The PDK used here is IHP SG13G2 with a modified .lib file: the timing, capacitance and power values were changed, while the .lef, .gds and wire RC files are unchanged. All results below are for the modified .lib, and differ from what the original PDK gives.

===== src/rtl/thumb_inst_align_if.sv =====
// Fetch/decode handshake bundle for thumb_inst_align.
//   fetch_valid/fetch_data/fetch_ready : 32-bit code word stream from fetch
//   flush/flush_pc                     : discard buffered code, restart address
//   inst_valid/inst_ready              : instruction handshake towards decode
//   inst/inst_is32/inst_pc             : instruction, size flag, address
// slave  : the aligner side
// master : the fetch/decode environment side
interface thumb_inst_align_if;
    logic        fetch_valid;
    logic [31:0] fetch_data;
    logic        fetch_ready;
    logic        flush;
    logic [31:0] flush_pc;
    logic        inst_valid;
    logic        inst_ready;
    logic [31:0] inst;
    logic        inst_is32;
    logic [31:0] inst_pc;

    modport slave (
        input  fetch_valid, fetch_data, flush, flush_pc, inst_ready,
        output fetch_ready, inst_valid, inst, inst_is32, inst_pc
    );

    modport master (
        output fetch_valid, fetch_data, flush, flush_pc, inst_ready,
        input  fetch_ready, inst_valid, inst, inst_is32, inst_pc
    );
endinterface


===== src/rtl/thumb_inst_align.sv =====
// Thumb/Thumb-2 instruction aligner.
// Splits little-endian 32-bit fetch words into halfwords held in a 4-entry
// FIFO and presents one complete 16- or 32-bit instruction at a time.
//   clk   : clock, rising edge
//   rst_n : asynchronous active-low reset
//   bus   : thumb_inst_align_if.slave (fetch side, flush, decode side)
module thumb_inst_align (
    input  logic                clk,
    input  logic                rst_n,
    thumb_inst_align_if.slave   bus
);

    logic [15:0] q [4];
    logic [1:0]  head;
    logic [1:0]  tail;
    logic [2:0]  count;
    logic [31:0] pc;
    logic        skip_lo;
    logic        live;       // low during and until the first edge after reset

    logic [15:0] h0;
    logic [15:0] h1;
    logic        head_is32;
    logic        valid;
    logic        push;
    logic        pop;
    logic [2:0]  push_n;
    logic [2:0]  pop_n;

    always_comb begin
        h0        = q[head];
        h1        = q[head + 2'd1];
        // 11101 / 11110 / 11111 prefixes mark a 32-bit encoding
        head_is32 = (h0[15:13] == 3'b111) && (h0[12:11] != 2'b00);
        valid     = head_is32 ? (count >= 3'd2) : (count >= 3'd1);

        bus.fetch_ready = live && (count <= 3'd2) && !bus.flush;
        bus.inst_valid  = valid;
        bus.inst_is32   = valid && head_is32;
        bus.inst_pc     = pc;
        if (!valid)
            bus.inst = '0;
        else if (head_is32)
            bus.inst = {h0, h1};
        else
            bus.inst = {h0, 16'h0000};

        push   = bus.fetch_valid && bus.fetch_ready;
        pop    = valid && bus.inst_ready && !bus.flush;
        push_n = push ? (skip_lo ? 3'd1 : 3'd2) : 3'd0;
        pop_n  = pop ? (head_is32 ? 3'd2 : 3'd1) : 3'd0;
    end

    // count<=2 whenever a push is accepted, so tail and tail+1 are free even
    // before any same-cycle pop is applied.
    always_ff @(posedge clk or negedge rst_n) begin
        if (!rst_n) begin
            for (int unsigned i = 0; i < 4; i++)
                q[i] <= '0;
            head    <= '0;
            tail    <= '0;
            count   <= '0;
            pc      <= '0;
            skip_lo <= 1'b0;
            live    <= 1'b0;
        end else begin
            live <= 1'b1;
            if (bus.flush) begin
                head    <= '0;
                tail    <= '0;
                count   <= '0;
                pc      <= bus.flush_pc & 32'hFFFF_FFFE;
                skip_lo <= bus.flush_pc[1];
            end else begin
                if (push) begin
                    if (skip_lo) begin
                        q[tail] <= bus.fetch_data[31:16];
                    end else begin
                        q[tail]        <= bus.fetch_data[15:0];
                        q[tail + 2'd1] <= bus.fetch_data[31:16];
                    end
                    skip_lo <= 1'b0;
                end
                if (pop)
                    pc <= pc + (head_is32 ? 32'd4 : 32'd2);
                head  <= head + pop_n[1:0];
                tail  <= tail + push_n[1:0];
                count <= count + push_n - pop_n;
            end
        end
    end

endmodule


===== src/flat_wrapper.sv =====
// flat-port wrapper written by rule: the top's interface ports become plain ports
module thumb_inst_align_flat 
  (clk, rst_n, bus_fetch_valid, bus_fetch_data, bus_flush, bus_flush_pc, bus_inst_ready, bus_fetch_ready, bus_inst_valid, bus_inst, bus_inst_is32, bus_inst_pc);
  thumb_inst_align_if bus_i ();
  input  logic clk;
  input  logic rst_n;
  input wire logic [$bits(bus_i.fetch_valid)-1:0] bus_fetch_valid;
  input wire logic [$bits(bus_i.fetch_data)-1:0] bus_fetch_data;
  input wire logic [$bits(bus_i.flush)-1:0] bus_flush;
  input wire logic [$bits(bus_i.flush_pc)-1:0] bus_flush_pc;
  input wire logic [$bits(bus_i.inst_ready)-1:0] bus_inst_ready;
  output wire logic [$bits(bus_i.fetch_ready)-1:0] bus_fetch_ready;
  output wire logic [$bits(bus_i.inst_valid)-1:0] bus_inst_valid;
  output wire logic [$bits(bus_i.inst)-1:0] bus_inst;
  output wire logic [$bits(bus_i.inst_is32)-1:0] bus_inst_is32;
  output wire logic [$bits(bus_i.inst_pc)-1:0] bus_inst_pc;
  assign bus_i.fetch_valid = bus_fetch_valid;
  assign bus_i.fetch_data = bus_fetch_data;
  assign bus_i.flush = bus_flush;
  assign bus_i.flush_pc = bus_flush_pc;
  assign bus_i.inst_ready = bus_inst_ready;
  assign bus_fetch_ready = bus_i.fetch_ready;
  assign bus_inst_valid = bus_i.inst_valid;
  assign bus_inst = bus_i.inst;
  assign bus_inst_is32 = bus_i.inst_is32;
  assign bus_inst_pc = bus_i.inst_pc;
  thumb_inst_align u_core (.clk(clk), .rst_n(rst_n), .bus(bus_i));
endmodule

===== config.mk =====
export PLATFORM = ihp-sg13g2
export DESIGN_NAME = thumb_inst_align_flat
export DESIGN_NICKNAME = d
export VERILOG_FILES = /design/src/rtl/thumb_inst_align_if.sv /design/src/rtl/thumb_inst_align.sv /design/src/flat_wrapper.sv
export SDC_FILE = /design/constraint.sdc
export NUM_CORES = 1
export LEC_CHECK = 0
export ABC_AREA = 1
export ABC_CLOCK_PERIOD_IN_PS = 2900
export BUFFER_PORTS_ARGS = -buffer_cell sg13g2_buf_2
export CAP_MARGIN = 20
export CORE_MARGIN = 18
export CORE_UTILIZATION = 58
export DETAILED_ROUTE_END_ITERATION = 6
export GPL_ROUTABILITY_DRIVEN = 0
export LIB_FILES = /design/modified/sg13g2_stdcell_typ_1p20V_25C.lib
export PLACE_DENSITY = 0.83
export SYNTH_ARGS = -nofsm -noshare
export SYNTH_HDL_FRONTEND = slang
export SYNTH_SLANG_ARGS = --single-unit

===== constraint.sdc =====
create_clock -name clk -period 2.9 [get_ports clk]
set_input_delay 0 -clock clk [delete_from_list [all_inputs] [get_ports clk]]
set_output_delay 0 -clock clk [all_outputs]
set_load 0.03 [all_outputs]

===== ihp-sg13g2_excerpts/config.mk =====
# Excerpt of ihp-sg13g2/config.mk
# The design's config.mk overrides what is set with ?=.
export DONT_USE_CELLS += \
sg13g2_lgcp_1 \
sg13g2_sighold \
sg13g2_slgcp_1 \
sg13g2_dfrbp_2
export IO_PLACER_V ?= Metal2
export IO_PLACER_H ?= Metal3
export MIN_ROUTING_LAYER    ?= Metal2
export MAX_ROUTING_LAYER    ?= Metal5

===== ihp-sg13g2_excerpts/tech.lef =====
# Excerpt of ihp-sg13g2/lef/sg13g2_tech.lef
LAYER Metal1
  TYPE ROUTING ;
  DIRECTION HORIZONTAL ;
  PITCH 0.42 ;
  WIDTH 0.16 ;
END Metal1
LAYER Metal2
  TYPE ROUTING ;
  DIRECTION VERTICAL ;
  PITCH 0.48 ;
  WIDTH 0.20 ;
END Metal2
LAYER Metal3
  TYPE ROUTING ;
  DIRECTION HORIZONTAL ;
  PITCH 0.42 ;
  WIDTH 0.20 ;
END Metal3
LAYER Metal4
  TYPE ROUTING ;
  DIRECTION VERTICAL ;
  PITCH 0.48 ;
  WIDTH 0.20 ;
END Metal4
LAYER Metal5
  TYPE ROUTING ;
  DIRECTION HORIZONTAL ;
  PITCH 0.42 ;
  WIDTH 0.20 ;
END Metal5
# Excerpt of ihp-sg13g2/lef/sg13g2_stdcell.lef
SITE CoreSite
  CLASS CORE ;
  SIZE 0.48 BY 3.78 ;
END CoreSite

===== ihp-sg13g2_excerpts/setRC.tcl =====
# Excerpt of ihp-sg13g2/setRC.tcl
# Resistance in kohm and capacitance in pF, per um of wire. Final timing uses extracted values instead.
set_layer_rc -layer Metal2 -resistance 2.53519E-03 -capacitance 1.69121E-04
set_layer_rc -layer Metal3 -resistance 1.54329E-03 -capacitance 1.82832E-04
set_layer_rc -layer Metal4 -resistance 6.31424E-04 -capacitance 1.66454E-04
set_layer_rc -layer Metal5 -resistance 6.84051E-04 -capacitance 8.57431E-05
set_wire_rc -signal -resistance 2.07259E-03 -capacitance 1.73072E-04
set_wire_rc -clock -resistance 2.48603E-03 -capacitance 1.44812E-04

===== ihp-sg13g2_excerpts/modified/cells.lib =====
/* modified .lib: these are not the original PDK's values */
/* An excerpt, not the whole library; the values are the modified ones that the flow read. Cells:
   for some kinds of gate, the type with the most total area after synthesis of the first run. Some
   cells of the worst setup path after synthesis of the first run are included. Some of that path's
   arcs have their delay table, with only the index points near the path's slews and loads. Of an
   arc's conditions, only those that set its delay on the path are kept. The other tables are
   samples, cut to their first index points. Other cells, attributes and tables are omitted. */
/* /design/modified/sg13g2_stdcell_typ_1p20V_25C.lib (modified) */
library (sg13g2_stdcell_typ_1p20V_25C) {
  delay_model : table_lookup;
  capacitive_load_unit (1,pf);
  leakage_power_unit : "1pW";
  time_unit : "1ns";
  voltage_unit : "1V";
  nom_voltage : 1.2;
  power_lut_template (POWER_7x7ds1) {
    variable_1 : input_transition_time;
    variable_2 : total_output_net_capacitance;
  }
  lu_table_template (TIMING_DELAY_7x7ds1) {
    variable_1 : input_net_transition;
    variable_2 : total_output_net_capacitance;
  }
  power_lut_template (passive_POWER_7x1ds1) {
    variable_1 : input_transition_time;
  }
  cell (sg13g2_a21oi_1) {
    area : 9.072;
    cell_leakage_power : 58.3833;
    pin (Y) {
      direction : "output";
      function : "!((A1*A2)+B1)";
    }
    pin (A1) {
      direction : "input";
      capacitance : 0.00271253;
    }
    pin (A2) {
      direction : "input";
      capacitance : 0.00274454;
    }
    pin (B1) {
      direction : "input";
      capacitance : 0.00259046;
    }
  }
  cell (sg13g2_a21oi_2) {
    area : 14.5152;
    pin (Y) {
      direction : "output";
      function : "!((A1*A2)+B1)";
      timing () {
        related_pin : "A1";
        timing_sense : negative_unate;
        timing_type : combinational;
        cell_fall (TIMING_DELAY_7x7ds1) {
          index_1 ("0.0186, 0.0966");
          index_2 ("0.001, 0.0468");
          values ( \
            "0.0371773, 0.137638", \
            "0.0656356, 0.18093" \
          );
        }
      }
    }
    pin (A1) {
      direction : "input";
      capacitance : 0.00523174;
    }
    pin (A2) {
      direction : "input";
      capacitance : 0.00547225;
    }
    pin (B1) {
      direction : "input";
      capacitance : 0.0050761;
    }
  }
  cell (sg13g2_and2_1) {
    area : 9.072;
    cell_leakage_power : 100.455;
    pin (X) {
      direction : "output";
      function : "(A*B)";
      timing () {
        related_pin : "A";
        timing_sense : positive_unate;
        timing_type : combinational;
        cell_rise (TIMING_DELAY_7x7ds1) {
          index_1 ("0.0186, 0.0966, 0.174");
          index_2 ("0.001, 0.0234");
          values ( \
            "0.107402, 0.218833", \
            "0.159549, 0.272557", \
            "0.19377, 0.308116" \
          );
        }
      }
    }
    pin (A) {
      direction : "input";
      capacitance : 0.00165266;
    }
    pin (B) {
      direction : "input";
      capacitance : 0.00164848;
    }
  }
  cell (sg13g2_buf_1) {
    area : 7.2576;
    cell_leakage_power : 84.9441;
    pin (X) {
      direction : "output";
      function : "A";
    }
    pin (A) {
      direction : "input";
      capacitance : 0.00174281;
    }
  }
  cell (sg13g2_buf_4) {
    area : 14.5152;
    pin (X) {
      direction : "output";
      function : "A";
      timing () {
        related_pin : "A";
        timing_sense : positive_unate;
        timing_type : combinational;
        cell_rise (TIMING_DELAY_7x7ds1) {
          index_1 ("0.0186, 0.0966");
          index_2 ("0.001, 0.0936");
          values ( \
            "0.0829094, 0.171372", \
            "0.131698, 0.221544" \
          );
        }
      }
    }
    pin (A) {
      direction : "input";
      capacitance : 0.00285066;
    }
  }
  cell (sg13g2_dfrbpq_1) {
    area : 48.9888;
    cell_leakage_power : 571.778;
    pin (Q) {
      direction : "output";
      function : "IQ";
      timing () {
        related_pin : "CLK";
        timing_sense : non_unate;
        timing_type : rising_edge;
        cell_fall (TIMING_DELAY_7x7ds1) {
          index_1 ("0.0186, 0.0966");
          index_2 ("0.001, 0.0234");
          values ( \
            "0.260742, 0.353409", \
            "0.324301, 0.417182" \
          );
        }
      }
    }
    pin (CLK) {
      direction : "input";
      capacitance : 0.00199417;
      internal_power () {
        rise_power (passive_POWER_7x1ds1) {
          index_1 ("0.0186, 0.0966, 0.174");
          values ( \
            "0.00927931, 0.00895482, 0.008977" \
          );
        }
      }
    }
    pin (D) {
      direction : "input";
      capacitance : 0.00102213;
    }
    pin (RESET_B) {
      direction : "input";
      capacitance : 0.0036624;
    }
    ff (IQ,IQN) {
      clear : "RESET_B'";
      clocked_on : "CLK";
      next_state : "D";
    }
  }
  cell (sg13g2_inv_1) {
    area : 5.4432;
    cell_leakage_power : 43.4722;
    pin (Y) {
      direction : "output";
      function : "!(A)";
      timing () {
        related_pin : "A";
        timing_sense : negative_unate;
        timing_type : combinational;
        cell_rise (TIMING_DELAY_7x7ds1) {
          index_1 ("0.0186, 0.0966, 0.174");
          index_2 ("0.001, 0.0234, 0.039");
          values ( \
            "0.0207703, 0.0857459, 0.129418", \
            "0.0402317, 0.128653, 0.174065", \
            "0.0499539, 0.16264, 0.213349" \
          );
        }
      }
    }
    pin (A) {
      direction : "input";
      capacitance : 0.00263805;
    }
  }
  cell (sg13g2_mux2_1) {
    area : 18.144;
    cell_leakage_power : 192.144;
    pin (X) {
      direction : "output";
      function : "(!S*A0)+(S*A1)";
      timing () {
        related_pin : "A0";
        timing_sense : positive_unate;
        timing_type : combinational;
        cell_rise (TIMING_DELAY_7x7ds1) {
          index_1 ("0.0186, 0.0966, 0.174");
          index_2 ("0.001, 0.0234");
          values ( \
            "0.136862, 0.2592", \
            "0.198384, 0.321299", \
            "0.240249, 0.364711" \
          );
        }
      }
    }
    pin (A0) {
      direction : "input";
      capacitance : 0.00233566;
    }
    pin (A1) {
      direction : "input";
      capacitance : 0.00242307;
    }
    pin (S) {
      direction : "input";
      capacitance : 0.00424226;
    }
  }
  cell (sg13g2_nand2_1) {
    area : 7.2576;
    cell_leakage_power : 80.4331;
    pin (Y) {
      direction : "output";
      function : "!(A*B)";
      timing () {
        related_pin : "A";
        timing_sense : negative_unate;
        timing_type : combinational;
        cell_fall (TIMING_DELAY_7x7ds1) {
          index_1 ("0.0966, 0.174, 0.3294");
          index_2 ("0.001, 0.0234");
          values ( \
            "0.0550484, 0.172223", \
            "0.0684036, 0.209246", \
            "0.0866674, 0.267441" \
          );
        }
      }
      internal_power () {
        related_pin : "B";
        rise_power (POWER_7x7ds1) {
          index_1 ("0.0186, 0.0966, 0.174");
          index_2 ("0.001, 0.0234");
          values ( \
            "0.00205242, 0.00220766", \
            "0.00189191, 0.00206443", \
            "0.00201432, 0.00199954" \
          );
        }
      }
    }
    pin (A) {
      direction : "input";
      capacitance : 0.00279935;
    }
    pin (B) {
      direction : "input";
      capacitance : 0.00288878;
    }
  }
  cell (sg13g2_nor2_1) {
    area : 7.2576;
    cell_leakage_power : 69.6557;
    pin (Y) {
      direction : "output";
      function : "!(A+B)";
      timing () {
        related_pin : "B";
        timing_sense : negative_unate;
        timing_type : combinational;
        cell_rise (TIMING_DELAY_7x7ds1) {
          index_1 ("0.0186, 0.0966, 0.174");
          index_2 ("0.001, 0.0234");
          values ( \
            "0.0329626, 0.156132", \
            "0.054236, 0.188965", \
            "0.065727, 0.219898" \
          );
        }
      }
      internal_power () {
        related_pin : "B";
        rise_power (POWER_7x7ds1) {
          index_1 ("0.0186, 0.0966, 0.174");
          index_2 ("0.001, 0.0234");
          values ( \
            "0.0019538, 0.00231924", \
            "0.00188083, 0.00209769", \
            "0.00201561, 0.00207834" \
          );
        }
      }
    }
    pin (A) {
      direction : "input";
      capacitance : 0.00276702;
    }
    pin (B) {
      direction : "input";
      capacitance : 0.00265634;
    }
  }
  cell (sg13g2_o21ai_1) {
    area : 9.072;
    cell_leakage_power : 136.771;
    pin (Y) {
      direction : "output";
      function : "!((A1+A2)*B1)";
      timing () {
        related_pin : "A1";
        timing_sense : negative_unate;
        timing_type : combinational;
        cell_rise (TIMING_DELAY_7x7ds1) {
          index_1 ("0.0186, 0.0966");
          index_2 ("0.001, 0.0234");
          values ( \
            "0.0782046, 0.261644", \
            "0.111558, 0.299557" \
          );
        }
      }
    }
    pin (A1) {
      direction : "input";
      capacitance : 0.00279839;
    }
    pin (A2) {
      direction : "input";
      capacitance : 0.0027727;
    }
    pin (B1) {
      direction : "input";
      capacitance : 0.00266399;
    }
  }
  cell (sg13g2_tiehi) {
    area : 7.2576;
    cell_leakage_power : 66.1954;
    pin (L_HI) {
      direction : "output";
      function : "1";
    }
  }
  cell (sg13g2_xnor2_1) {
    area : 14.5152;
    cell_leakage_power : 202.558;
    pin (Y) {
      direction : "output";
      function : "!(A^B)";
      timing () {
        related_pin : "B";
        timing_sense : positive_unate;
        timing_type : combinational;
        when : "A";
        cell_rise (TIMING_DELAY_7x7ds1) {
          index_1 ("0.0186, 0.0966, 0.174");
          index_2 ("0.001, 0.0234, 0.039");
          values ( \
            "0.0884935, 0.175365, 0.231015", \
            "0.13043, 0.219261, 0.275428", \
            "0.158183, 0.248175, 0.304612" \
          );
        }
      }
    }
    pin (A) {
      direction : "input";
      capacitance : 0.00455365;
    }
    pin (B) {
      direction : "input";
      capacitance : 0.00412153;
    }
  }
}

Results with the modified .lib:
# Word-level counts from Yosys, hierarchy flattened
# Index checks and enable logic that the tools add are counted.
# totals
wordCells,75
reg_bits,105
out_inout_bits,67
input_bits,69
# classes
n_eq_ne,1
n_bitwise,5
reduce_logical,14
n_addsub,7
order_cmp,9
mux,29
# op_table
operator,count
$bwmux 64,3
$mux 16,7
$mux 32,3
$bmux 16 s2,2
$demux 16 s2,2
$mux 64,1
$add 32x32->32,1
$ge 3x3->1 const B,4
$mux 3,4
$not 2->3,4
$logic_and 1x1->1,9
$mux 2,4
$lt 3x1->1 const B,2
$reduce_bool 2->1,3
$add 2x1->2 const B,2
$add 2x2->2,2
$add 3x3->3,1
$eq 3x3->1 const B,1
$ge 3x1->1 const B,1
$ge 3x2->1 const B,1
$le 3x2->1 const B,1
$mux 1,3
$sub 3x3->3,1
$reduce_and 2->1,1
other kinds (2),2

# Logic depth before layout (Yosys ltp)
# Gate-level depths: netlist of the first run.
# logic_depth
word_depth,12
mapped_depth,23
mapped_depth_nobuf,22

# Worst setup path after synthesis of the first run
# No wires, ideal clock.
# synth_path
kind,reg-to-reg
startpoint,reg u_core.head[0]
endpoint,reg u_core.count[1]
setup_time_ns,0.204
period_less_slack_ns,2.357
stages_incl_launch_ff,21
n_path_buf,3
t_arrival_ns,2.154
required_time_ns,2.696
path_slack_ns,0.543
cell_sequence,dfrbpq_1 buf_16 buf_16 nor2_1 nor3_2 nor2_1 nand2_1 nor2b_2 inv_1 a21oi_2 inv_1 nand2_1 nor2_1 buf_4 inv_1 nor2_1 xnor2_1 xnor2_1 xnor2_1 nor2_1 nor2_1
# synth_via
elab_chain_cells,12
word_cells_on_any_way,14
classes_between,1 x add/sub; 1 x eq/ne; 7 x mux; 1 x bitwise; 4 x reduce/logical
# synth_lines
element,line,source
start: declaration,thumb_inst_align.sv:14,logic [1:0] head;
start signal: assignment,thumb_inst_align.sv:86,head <= head + pop_n[1:0];
$not 2->3 (not written as such) (*),thumb_inst_align.sv:31,h0 = q[head];
$bmux 16 s2 (*),thumb_inst_align.sv:31,
$mux 16 (not written as such) (*) (2 in series),thumb_inst_align.sv:31,
$eq 3x3->1 or $reduce_bool 2->1 (tied branches),thumb_inst_align.sv:34,head_is32 = (h0[15:13] == 3'b111) && (h0[12:11] != 2'b00);
$logic_and 1x1->1 (*),thumb_inst_align.sv:34,
$mux 1 (*),thumb_inst_align.sv:35,valid = head_is32 ? (count >= 3'd2) : (count >= 3'd1);
net bus_inst_valid,flat_wrapper.sv:13,output wire logic [$bits(bus_i.inst_valid)-1:0] bus_inst_valid;
$logic_and 1x1->1 (*) (2 in series),thumb_inst_align.sv:49,pop = valid && bus.inst_ready && !bus.flush;
$mux 3 (*),thumb_inst_align.sv:51,pop_n = pop ? (head_is32 ? 3'd2 : 3'd1) : 3'd0;
$sub 3x3->3 (*),thumb_inst_align.sv:88,count <= count + push_n - pop_n;
$mux 3 (*),thumb_inst_align.sv:68,if (bus.flush) begin
end signal: assignment,thumb_inst_align.sv:88,
end: declaration,thumb_inst_align.sv:16,logic [2:0] count;
# The timed path passes the listed nets; every way through them passes the cells marked *. The select of a mux whose other input is x is not followed.
# A chain may end at the register's enable or synchronous reset.

# Worst setup path after layout of the first run
# layout_path
startpoint,reg u_core.head[1]
endpoint,reg u_core.pc[30] (netlist: u_core.bus.inst_pc[30])
# layout_via
elab_chain_cells,10
word_cells_on_any_way,15
classes_between,1 x add/sub; 1 x eq/ne; 7 x mux; 1 x bitwise; 5 x reduce/logical
# layout_lines
element,line,source
$not 2->3 (not written as such) (*),thumb_inst_align.sv:31,
$bmux 16 s2 (*),thumb_inst_align.sv:31,
$mux 16 (not written as such) (*) (2 in series),thumb_inst_align.sv:31,
$eq 3x3->1 or $reduce_bool 2->1 (tied branches),thumb_inst_align.sv:34,
$logic_and 1x1->1 (*),thumb_inst_align.sv:34,
$mux 3 or $mux 1 (tied branches),"thumb_inst_align.sv:85, thumb_inst_align.sv:35",
$add 32x32->32 or $logic_and 1x1->1 (tied branches),"thumb_inst_align.sv:85, thumb_inst_align.sv:49",
$mux 32 or $logic_and 1x1->1 (tied branches),"thumb_inst_align.sv:84, thumb_inst_align.sv:49",
$mux 32 or $reduce_bool 2->1 (tied branches),--,
end signal: assignment,thumb_inst_align.sv:72,pc <= bus.flush_pc & 32'hFFFF_FFFE;
end signal: assignment,thumb_inst_align.sv:85,pc <= pc + (head_is32 ? 32'd4 : 32'd2);
end: declaration,thumb_inst_align.sv:17,logic [31:0] pc;
# Mark *: on every way between the ends. The rest lies on a longest branch, timed or not. The select of a mux whose other input is x is not followed.

# Use of the excerpt's cells after synthesis of the first run
# synth_cell_usage
cell_type,count,area_um2
dfrbpq_1,104,5094.8
nor2_1,186,1349.9
nand2_1,143,1037.8
a21oi_1,108,979.8
o21ai_1,65,589.7
inv_1,97,528.0
buf_1,69,500.8
mux2_1,14,254.0
xnor2_1,6,87.1
a21oi_2,2,29.0
and2_1,2,18.1
buf_4,1,14.5
tiehi,1,7.3
types not in the excerpt (22),217,2576.8
total,1015,13067.6

# Cell delays on the worst setup path before layout of the first run
# No wires, ideal clock.
# synth_path_start
kind,reg-to-reg
launch_clock_arrival_ns,0.0000
# synth_path_arcs
cell_type,pins,edges,in_slew_ns,fanout,load_pF,arc_delay_ns,t_out_ns
dfrbpq_1,CLK->Q,rise->fall,0.0000,1,0.0129,0.2948,0.2948
buf_16,A->X,fall->fall,0.0822,7,0.0472,0.1189,0.4138
buf_16,A->X,fall->fall,0.0314,10,0.0240,0.0857,0.4995
nor2_1,A->Y,fall->rise,0.0245,1,0.0052,0.0638,0.5633
nor3_2,B->Y,rise->fall,0.0614,1,0.0026,0.0400,0.6033
nor2_1,B->Y,fall->rise,0.0235,2,0.0057,0.0605,0.6638
nand2_1,B->Y,rise->fall,0.0616,1,0.0024,0.0571,0.7209
nor2b_2,B_N->Y,fall->fall,0.0359,4,0.0128,0.0871,0.8080
inv_1,A->Y,fall->rise,0.0352,5,0.0164,0.0729,0.8809
a21oi_2,A1->Y,rise->fall,0.0764,8,0.0193,0.1028,0.9838
inv_1,A->Y,fall->rise,0.0843,2,0.0328,0.1492,1.1330
nand2_1,A->Y,rise->fall,0.1456,4,0.0107,0.1209,1.2539
nor2_1,B->Y,fall->rise,0.0957,1,0.0030,0.0658,1.3197
buf_4,A->X,rise->rise,0.0543,10,0.0278,0.1310,1.4507
inv_1,A->Y,rise->fall,0.0535,8,0.0215,0.0882,1.5389
nor2_1,B->Y,fall->rise,0.0767,2,0.0069,0.0833,1.6222
xnor2_1,B->Y,rise->rise,0.0782,2,0.0069,0.1436,1.7658
xnor2_1,B->Y,rise->rise,0.1226,2,0.0062,0.1606,1.9264
xnor2_1,B->Y,rise->rise,0.1253,1,0.0027,0.1476,2.0740
nor2_1,B->Y,rise->fall,0.0918,1,0.0026,0.0439,2.1179
nor2_1,B->Y,fall->rise,0.0280,1,0.0010,0.0356,2.1535
# synth_path_end
t_arrival_ns,2.1535
required_time_ns,2.6961
path_slack_ns,0.5426

Results with the modified .lib:
==> flow_summary.ini, run 1 <==
[run_status]
status = complete, but fails checks
failing_checks = max-fanout violations

[sta]
slew_at_the_pin_closest_to_its_max_slew_limit_ns = 0.695
final.setup.tns_ns = 0
skew_ns = 0.00788
period_needed_ns = 2.75
timing.slew.headroom = 0.723
final_min_period_over_clock_period = 0.948
pins_over_their_fanout_limit = 1
hold-worst-slack_ns = 0.0127
timing.final.max_slew_violations = 0
setup_viol = 0
fmax_ghz = 0.364
final-hold-violation-count = 0

[finish]
layout_commonest_cell = sg13g2_nor2_1
layout.core_utilization = 0.717
layout.cells.most_common_list = 186 x sg13g2_nor2_1, 143 x sg13g2_nand2_1, 142 x sg13g2_buf_2
layout-area-overhead-vs-synth_pct = 21.1
insertedDiodeCount = 0
final_nets = 1316
post_route_cells_drive_above_1_share = 0.153

[global_routing]
grt_resource_usage_total = 0.130
number_of_global_route_vias_before_repair = 7839
antenna_violations_before_repair = 0
global_route_wire_length_before_repair_um = 51700
globalRoute.totalOverflow = 0
maximum_number_of_pins_on_one_net_before_global_route_repair = 17

[setup_path]
start_kind = flop
signal_arrival_time_at_the_worst_endpoint_ns = 2.87
cpMaxStageDelayCell = sg13g2_dfrbpq_2
critical_path.most_common_cell = sg13g2_nand2_2
worst-setup-path-type = reg -> reg
worstPathCellList = buf_1 > a21oi_1 > a21oi_2 > nand2_2 > nor2b_2 > nor2b_2 > nor3_2 > nand4_1 > nor3_2 > nand3_1 > nor3_2 > nand2_2 > nor3_2 > nand2_2 > nor3_1 > nor2_1 > nand2_2 > nand2_2 > nand2_2
critical-path-max-stage-delay_ns = 0.40
cp.buffers_inverters = 1
cp_top_family = simple AND/OR/NAND/NOR gates
endpoint_kind = flop
cp_max_fo = 7
cp_data_required_time_ns = 3.02

[floorplan]
floorplan.initialDensity = 0.592
fp.dieH_um = 186
tapCellCount = 0
die_area_um2 = 34600
floorplan.die.width_um = 186
core_um2 = 22100
pin_count = 136
row_count = 39

[clocking]
clock-root-buffer = sg13g2_buf_8
ctsLongestPathBuffers = 2
tritoncts = built
clkTransAtPathRegs_ns = 0.03
tritoncts_num_sinks = 104
clkLatencyLatePin_ns = 0.32
cts_max_level = 4
cts-buffers-inserted = 17

[yosys]
synth-xor-area-share = 0.00778
synth-simple-area-share = 0.278
main_combinational_cell_family_by_area_after_synthesis = simple AND/OR/NAND/NOR gates
avgSynthCellArea_um2 = 12.9
postSynthCellCount = 1015
mappedNetlistNets = 1084
synth-compound-area-share = 0.206
yosys-mux-area-fraction = 0.0194
synth_cell_type_count = 35
yosysWarnings = 1
synthesis.area_um2 = 13100
synth_seq_cells = 104
postSynth.topFlopCell = sg13g2_dfrbpq_1
synth_sequential_area_ratio = 0.390

[detailed_routing]
drt-initial-drc-count = 620
detailedRoute.firstPassIterationCount = 5
drt-wirelength-per-cell_um = 27.2
total_routed_wirelength_um = 34100
route.detailed.drc = 0
ant_nets = 0
routed_via_density = 6.47
routed-via-count = 8110

[placement]
io_buffers = 133
post-dp-hpwl_um = 25600

[power]
totalPowerFinal_mw = 5.08
leakagePower_nw = 508
vdd_drop_max_uv = 5250
cellPowerDensity_nw_per_um2 = 321

[min_path]
timing.hold.worst.class = in -> reg

[run]
cap_viol_max_count = 0
[power by group]
part,internal [mW],switching (mW)
Combinational,0.538,1.15
Clock,0.596,0.346
Sequential,2.17,0.273
[metal layers]
layer	GRT usage	up-vias	wire length, µm
Metal3	0.218	371	16000
Metal5	0	-	1
Metal2	0.303	3759	15700
Metal4	0.00909	2	2390
Metal1	-	3978	-
[flip-flops by register name, indices dropped and copies added (netlist names)]
| name | count |
|---|---|
| u_core.q | 64 |
| u_core.bus.inst_pc | 31 |
| u_core.count | 3 |
| u_core.head | 2 |
| u_core.tail | 2 |
| u_core.live | 1 |
| u_core.skip_lo | 1 |
[per-stage QoR]
stage                     std cells  cell area [µm²]  setup slack [ns]
final                          1253            15800             0.151
after global routing           1253            15800           -0.0172
after CTS                      1242            15700             0.124
after detailed placement       1186            14400             0.168
after global placement         1186            14400             0.276
after floorplan                1015            13100             0.543
[what timing repair did]
item	in CTS	in global routing
setup buffers	0	11
endpoints found under the hold margin	31	0
endpoints found under the setup margin	0	13
hold buffers	31	0
resized for setup	0	4
[worst reg2reg max path, stage by stage (launching register included)]
cell and delay [ns]:
sg13g2_dfrbpq_2 0.40, sg13g2_buf_1 0.22, sg13g2_a21oi_1 0.12, sg13g2_a21oi_2 0.11, sg13g2_nand2_2 0.06, sg13g2_nor2b_2 0.10, sg13g2_nor2b_2 0.06, sg13g2_nor3_2 0.08
sg13g2_nand4_1 0.15, sg13g2_nor3_2 0.17, sg13g2_nand3_1 0.18, sg13g2_nor3_2 0.15, sg13g2_nand2_2 0.13, sg13g2_nor3_2 0.19, sg13g2_nand2_2 0.15, sg13g2_nor3_1 0.10
sg13g2_nor2_1 0.06, sg13g2_nand2_2 0.04, sg13g2_nand2_2 0.05, sg13g2_nand2_2 0.03
[logic make-up after synthesis]
group                  count (synthesis)
AND/OR/NAND/NOR                      451
AO/OA/AOI/OAI                        261
buffers and inverters                176
flip-flops                           104
multiplexers                          14
XOR/XNOR                               7
other                                  2
[final cells by class]
cell class,instances,area (µm²)
tie cells,2,14.5
fillers,1034,6250
multi-input cells,733,6680
clock buffers,25,822
repair buffers,289,2640
flip-flops and latches,104,5100
inverters,100,568
[synthesized netlist by cell type (2+ instances only)]
master / instances / area (µm²)
sg13g2_a21oi_1: 108 / 980
sg13g2_a21oi_2: 2 / 29.0
sg13g2_a221oi_1: 45 / 653
sg13g2_a22oi_1: 40 / 434
sg13g2_and2_1: 2 / 18.1
sg13g2_buf_1: 69 / 501
sg13g2_buf_16: 3 / 136
sg13g2_buf_8: 2 / 47.2
sg13g2_dfrbpq_1: 104 / 5090
sg13g2_inv_1: 97 / 528
sg13g2_inv_4: 2 / 21.8
sg13g2_mux2_1: 14 / 254
sg13g2_nand2_1: 143 / 1040
sg13g2_nand2_2: 8 / 87.1
sg13g2_nand2b_1: 3 / 27.2
sg13g2_nand3_1: 42 / 381
sg13g2_nand3b_1: 3 / 38.1
sg13g2_nand4_1: 2 / 21.8
sg13g2_nor2_1: 186 / 1350
sg13g2_nor2_2: 2 / 21.8
sg13g2_nor2b_1: 6 / 54.4
sg13g2_nor2b_2: 2 / 25.4
sg13g2_nor3_1: 38 / 345
sg13g2_nor3_2: 12 / 196
sg13g2_o21ai_1: 65 / 590
sg13g2_xnor2_1: 6 / 87.1
[path summary, 6_finish.rpt]
path	from	end	slack, ns	depth (start not counted)
setup / recovery	u_core.head[1]	u_core.bus.inst_pc[30]	0.15	19
max in group asynchronous	rst_n	u_core.q[62]	2.02	4
setup reg to reg	u_core.head[1]	u_core.bus.inst_pc[30]	0.15	19
hold / removal	bus_fetch_valid	u_core.skip_lo	0.01	4
min in group asynchronous	rst_n	u_core.bus.inst_pc[24]	0.04	1
hold reg to reg	u_core.q[18]	u_core.q[18]	0.45	2
(Power assumes the default switching activity.)
==> inputs of run 2 (changes only) <==
- CTS_BUF_LIST: not set -> sg13g2_buf_16
Results with the modified .lib:
==> run 2 against run 1 <==
The flow still finishes with violations (max-fanout violations). Worst hold slack gained 0.0093 ns. Count of clock-buffer cells in the layout is 8 lower. Sequential share of layout area rose by 0.47 points. Final cell count down 1.2%. Sequential power about the same. Flip-flop and latch count unchanged. Register-to-register slack improved by 0.04 ns. Power down 0.92%. Clock power is 2% lower. Routed wire length shrank 5.0%. Critical path type unchanged. Largest power group unchanged.
==> flow_summary.ini, run 2 (synthesis gave the netlist of run 1 again) <==
[clocking]
clkLatencyLatePin_ns = 0.23
cts-buffers-inserted = 17
ctsLongestPathBuffers = 2
tritoncts = built
cts_max_level = 4
clkTransAtPathRegs_ns = 0.03
tritoncts_num_sinks = 104
clock-root-buffer = sg13g2_buf_16

[sta]
period_needed_ns = 2.71
skew_ns = 0.00340
setup_viol = 0
slew_at_the_pin_closest_to_its_max_slew_limit_ns = 0.677
final_critical_path_setup_slack_ns = 0.188
grt_setup_unrepaired = no
pins_over_their_fanout_limit = 1
hold-worst-slack_ns = 0.0220
fmax_ghz = 0.369
final.setup.tns_ns = 0
final-hold-violation-count = 0
final_min_period_over_clock_period = 0.935
timing.slew.headroom = 0.730
timing.final.max_slew_violations = 0

[setup_path]
cp.buffers_inverters = 2
signal_arrival_time_at_the_worst_endpoint_ns = 2.75
r2r-start = u_core.head[0]
start_kind = flop
cp_data_required_time_ns = 2.94
worstSetupStartpoint = u_core.head[0]
worstPathCellList = buf_4 > buf_1 > nor2_1 > nor3_2 > nor2_1 > nor2_2 > nand2_2 > nor2b_2 > nor2b_2 > nor3_2 > nand4_1 > nor3_2 > nand3_1 > nor3_2 > nand2_2 > nor3_2 > nand2_2 > nor3_1 > nor2_1 > nand2_2 > nand2_2 > nand2_2
cp_max_fo = 8
critical_path.most_common_cell = sg13g2_nand2_2
critical-path-max-stage-delay_ns = 0.33
cp_top_family = simple AND/OR/NAND/NOR gates
worst-setup-path-type = reg -> reg
cpMaxStageDelayCell = sg13g2_dfrbpq_1
endpoint_kind = flop

[global_routing]
globalRoute.totalOverflow = 0
global_route_wire_length_before_repair_um = 49600
grt_resource_usage_total = 0.124
number_of_global_route_vias_before_repair = 7650
maximum_number_of_pins_on_one_net_before_global_route_repair = 17
antenna_violations_before_repair = 0

[placement]
dpl_worst_slack_ns = 0.168
placed_area_um2 = 14400
dp_cells = 1186
post-dp-hpwl_um = 25600
io_buffers = 133

[run_status]
status = complete, but fails checks
failing_checks = max-fanout violations

[detailed_routing]
total_routed_wirelength_um = 32400
detailedRoute.firstPassIterationCount = 4
drt-initial-drc-count = 690
drt-wirelength-per-cell_um = 26.1
ant_nets = 0
route.detailed.drc = 0
routed_via_density = 6.35
routed-via-count = 7864

[floorplan]
tapCellCount = 0
row_count = 39
floorplan.initialDensity = 0.592
pin_count = 136
core_um2 = 22100
die_area_um2 = 34600
floorplan.die.width_um = 186
fp.dieH_um = 186

[run]
cap_viol_max_count = 0

[finish]
number_of_non_filler_instances_in_the_completed_layout = 1238
final_design_area_no_fill_um2 = 15600
largest_register = u_core.q
layout.cells.most_common_list = 186 x sg13g2_nor2_1, 143 x sg13g2_nand2_1, 135 x sg13g2_buf_2
layout_commonest_cell = sg13g2_nor2_1
insertedDiodeCount = 0
layout-area-overhead-vs-synth_pct = 19.3
post_route_cells_drive_above_1_share = 0.149
layout.core_utilization = 0.706
final.fill_count = 1077
final_nets = 1301
max_ffs_per_register = 64

[power]
totalPowerFinal_mw = 5.03
leakagePower_nw = 517
cellPowerDensity_nw_per_um2 = 323
vdd_drop_max_uv = 4380

[min_path]
min_from = bus_flush_pc[25]
timing.hold.worst.class = in -> reg
run 2: cell types whose count changed in the layout (fill, tap and decap cells not counted):
cell | before | now
sg13g2_buf_4 | 0 | 1
sg13g2_dlygate4sd3_1 | 31 | 19
sg13g2_buf_16 | 16 | 17
sg13g2_buf_8 | 2 | 0
sg13g2_dfrbpq_2 | 2 | 1
sg13g2_inv_1 | 97 | 105
sg13g2_buf_2 | 142 | 135
sg13g2_buf_1 | 123 | 119
sg13g2_dfrbpq_1 | 102 | 103
run 2: report_power, final:
part           total [mW]  internal (mW)  switching, mW
Sequential           2.44           2.17          0.268
Combinational        1.67          0.528           1.14
Clock               0.925          0.579          0.345
run 2: routing by layer:
metal   part of all wire  wire (µm)  GRT usage  up-vias
Metal1                 -          -          -     3946
Metal2              0.47      15200      0.287     3602
Metal3              0.48      15500      0.214      306
Metal4             0.048       1570    0.00143       10
Metal5           0.00093         30          0        -
run 2: final timing paths:
path	slack, ns	end	depth (start not counted)
setup / recovery	0.19	u_core.bus.inst_pc[30]	22
hold reg to reg	0.45	u_core.q[18]	2
setup reg to reg	0.19	u_core.bus.inst_pc[30]	22
max in group asynchronous	1.97	u_core.q[35]	4
min in group asynchronous	0.11	u_core.bus.inst_pc[24]	1
hold / removal	0.02	u_core.bus.inst_pc[25]	3
run 2: final cells by class:
cell class / instances / area (µm²) / area share
Multi-Input combinational cell: 733 / 6680 / 0.429
Clock inverter: 8 / 43.5 / 0.00279
Timing Repair Buffer: 274 / 2410 / 0.155
Sequential cell: 104 / 5100 / 0.327
Inverter: 100 / 568 / 0.0364
Tie cell: 2 / 14.5 / 0.000931
Clock buffer: 17 / 771 / 0.0495
run 2: worst reg2reg max path, delay by kind of cell, from the launching register on:
| family | cells | stage delay [ns] |
|---|---|---|
| simple gates | 20 | 1.85 |
| buf+inv | 2 | 0.32 |
| flops | 1 | 0.33 |
run 2: what timing repair did:
item                       in CTS  in global routing
resized for setup               0                  2
setup buffers                   0                  8
setup endpoints to repair       0                  7
hold endpoints to repair       19                  0
hold buffers                   19                  0
==> inputs of run 3 (changes only) <==
--- a/config.mk
+++ b/config.mk
@@ -17,4 +17,5 @@
 export LIB_FILES = /design/modified/sg13g2_stdcell_typ_1p20V_25C.lib
 export PLACE_DENSITY = 0.83
+export SETUP_SLACK_MARGIN = 0.2
 export SYNTH_ARGS = -nofsm -noshare
 export SYNTH_HDL_FRONTEND = slang
==> constraint.sdc (replaced) <==
create_clock -name clk -period 2.9 [get_ports clk]
set_input_delay 0 -clock clk [delete_from_list [all_inputs] [get_ports clk]]
set_output_delay 0 -clock clk [all_outputs]
set_load 0.02 [all_outputs]
Results with the modified .lib:
==> run 3 against run 2 <==
The flow still finishes with violations (max-fanout violations). Non-clock buffer count grew 2. Critical endpoint unchanged. Flip-flop and latch count is the same. Fmax grew 6.5%.
==> flow_summary.ini, run 3 (synthesis gave the netlist of run 1 again) <==
[setup_path]
signal_arrival_time_at_the_worst_endpoint_ns = 2.59
endpoint_kind = flop
start_kind = flop
cp_data_required_time_ns = 2.94
critical-path-max-stage-delay_ns = 0.33
worstPathCellList = buf_8 > buf_1 > nor2_1 > nor3_2 > nor2_1 > nand2_1 > nor2b_2 > nor2b_2 > nor3_2 > nand4_1 > nor3_2 > nand3_1 > nor3_2 > nand2_2 > nor3_2 > nand2_2 > nor3_1 > nor2_1 > nand2_2 > nand2_2 > nand2_2
r2r_slack_ns = 0.35
cp_top_family = simple AND/OR/NAND/NOR gates
reg2regPathDepth = 21
cp_max_fo = 8
worst-setup-path-type = reg -> reg
regToRegEndpoint = u_core.bus.inst_pc[30]
r2r-start = u_core.head[0]
cpMaxStageDelayCell = sg13g2_dfrbpq_2
cp.buffers_inverters = 2

[global_routing]
antenna_violations_before_repair = 0
grt_resource_usage_total = 0.126
global_route_wire_length_before_repair_um = 49600
maximum_number_of_pins_on_one_net_before_global_route_repair = 17
globalRoute.totalOverflow = 0
number_of_global_route_vias_before_repair = 7475

[floorplan]
die_area_um2 = 34600
core_um2 = 22100
pin_count = 136
row_count = 39
fp.dieH_um = 186
floorplan.die.width_um = 186
floorplan.initialDensity = 0.592
tapCellCount = 0

[finish]
layout_commonest_cell = sg13g2_nor2_1
insertedDiodeCount = 0
max_ffs_per_register = 64
post_route_cells_drive_above_1_share = 0.152
largest_register = u_core.q
layout.core_utilization = 0.707
final.fill_count = 1072
layout-area-overhead-vs-synth_pct = 19.4
layout.cells.most_common_list = 186 x sg13g2_nor2_1, 142 x sg13g2_nand2_1, 137 x sg13g2_buf_2
final_nets = 1303

[power]
cellPowerDensity_nw_per_um2 = 317
leakagePower_nw = 517
vdd_drop_max_uv = 4390

[sta]
setup_viol = 0
final-hold-violation-count = 0
final_min_period_over_clock_period = 0.879
timing.final.max_slew_violations = 0
grt_setup_unrepaired = yes
pins_over_their_fanout_limit = 1
period_needed_ns = 2.55
slew_at_the_pin_closest_to_its_max_slew_limit_ns = 0.706
final.setup.tns_ns = 0
timing.slew.headroom = 0.719
skew_ns = 0.00439
fmax_ghz = 0.392

[detailed_routing]
route.detailed.drc = 0
routed-via-count = 7823
drt-wirelength-per-cell_um = 26.2
total_routed_wirelength_um = 32500
detailedRoute.firstPassIterationCount = 5
routed_via_density = 6.31
ant_nets = 0
drt-initial-drc-count = 768

[clocking]
cts-buffers-inserted = 17
tritoncts = built
ctsLongestPathBuffers = 2
cts_max_level = 4
clkLatencyLatePin_ns = 0.23
clock-root-buffer = sg13g2_buf_16
tritoncts_num_sinks = 104
clkTransAtPathRegs_ns = 0.03

[min_path]
min_from = bus_flush_pc[21]
timing.hold.worst.class = in -> reg
hold-path-endpoint = u_core.bus.inst_pc[21]
whs_path_depth = 3

[run_status]
failing_checks = max-fanout violations
status = complete, but fails checks

[placement]
post-dp-hpwl_um = 25700
io_buffers = 133

[run]
cap_viol_max_count = 0
-- run 3: power by group --
group	internal, mW	switching (mW)
registers	2.17	0.275
logic	0.534	1.04
clock network	0.579	0.340
-- run 3: worst max-delay path by stage --
stage	start	endpoint	slack (ns)	depth (start not counted)
2_1_floorplan	u_core.head[0]	u_core.count[1]	0.59	20
3_3_place_gp	u_core.head[1]	u_core.bus.inst_pc[30]	0.27	20
3_5_place_dp	u_core.head[1]	u_core.bus.inst_pc[30]	0.16	19
4_1_cts	u_core.head[0]	u_core.bus.inst_pc[30]	0.22	22
5_1_grt	u_core.head[0]	u_core.bus.inst_pc[30]	0.14	21
6_report	u_core.head[0]	u_core.bus.inst_pc[30]	0.35	21
-- run 3: metal layers --
| metal | vias to the layer above | share of wire | track usage | wire (µm) |
|---|---|---|---|---|
| Metal4 | 4 | 0.057 | 0.00299 | 1840 |
| Metal1 | 3954 | - | - | - |
| Metal2 | 3539 | 0.47 | 0.300 | 15300 |
| Metal3 | 326 | 0.47 | 0.209 | 15400 |
| Metal5 | - | 0.00022 | 0 | 7 |
-- run 3: metrics by stage --
step | instances | setup slack (ns) | power (mW) | cell area (µm²) | hold slack, ns
3_3_place_gp | 1186 | 0.274 | 3.90 | 14400 | 0.220
3_5_place_dp | 1186 | 0.158 | 3.96 | 14400 | 0.226
2_1_floorplan | 1015 | 0.587 | 3.40 | 13100 | 0.133
5_1_grt | 1240 | 0.139 | 5.23 | 15600 | 0.00619
6_report | 1240 | 0.352 | 4.94 | 15600 | 0.0186
4_1_cts | 1228 | 0.222 | 4.91 | 15500 | 0.000624
-- run 3: what timing repair did --
item	in CTS	in global routing
gates resized for setup	1	8
setup buffers	1	12
hold endpoints to repair	16	0
setup endpoints to repair	5	29
hold buffers	16	0
pin swaps	1	4
-- run 3: final cells by class --
cell class                 count  area [µm²]  area share
multi-input combinational    733        6690       0.429
sequential                   104        5100       0.327
timing repair buffer         276        2410       0.155
clock inverter                 8        43.5     0.00279
clock buffer                  17         771      0.0494
inverter                     100         570      0.0365
tie                            2        14.5    0.000931
-- run 3: worst register-to-register path, delay by kind of cell (launching register included) --
family	cells	stage delay [ns]
and+or+nand+nor	19	1.79
buffers and inverters	2	0.24
DFF	1	0.33
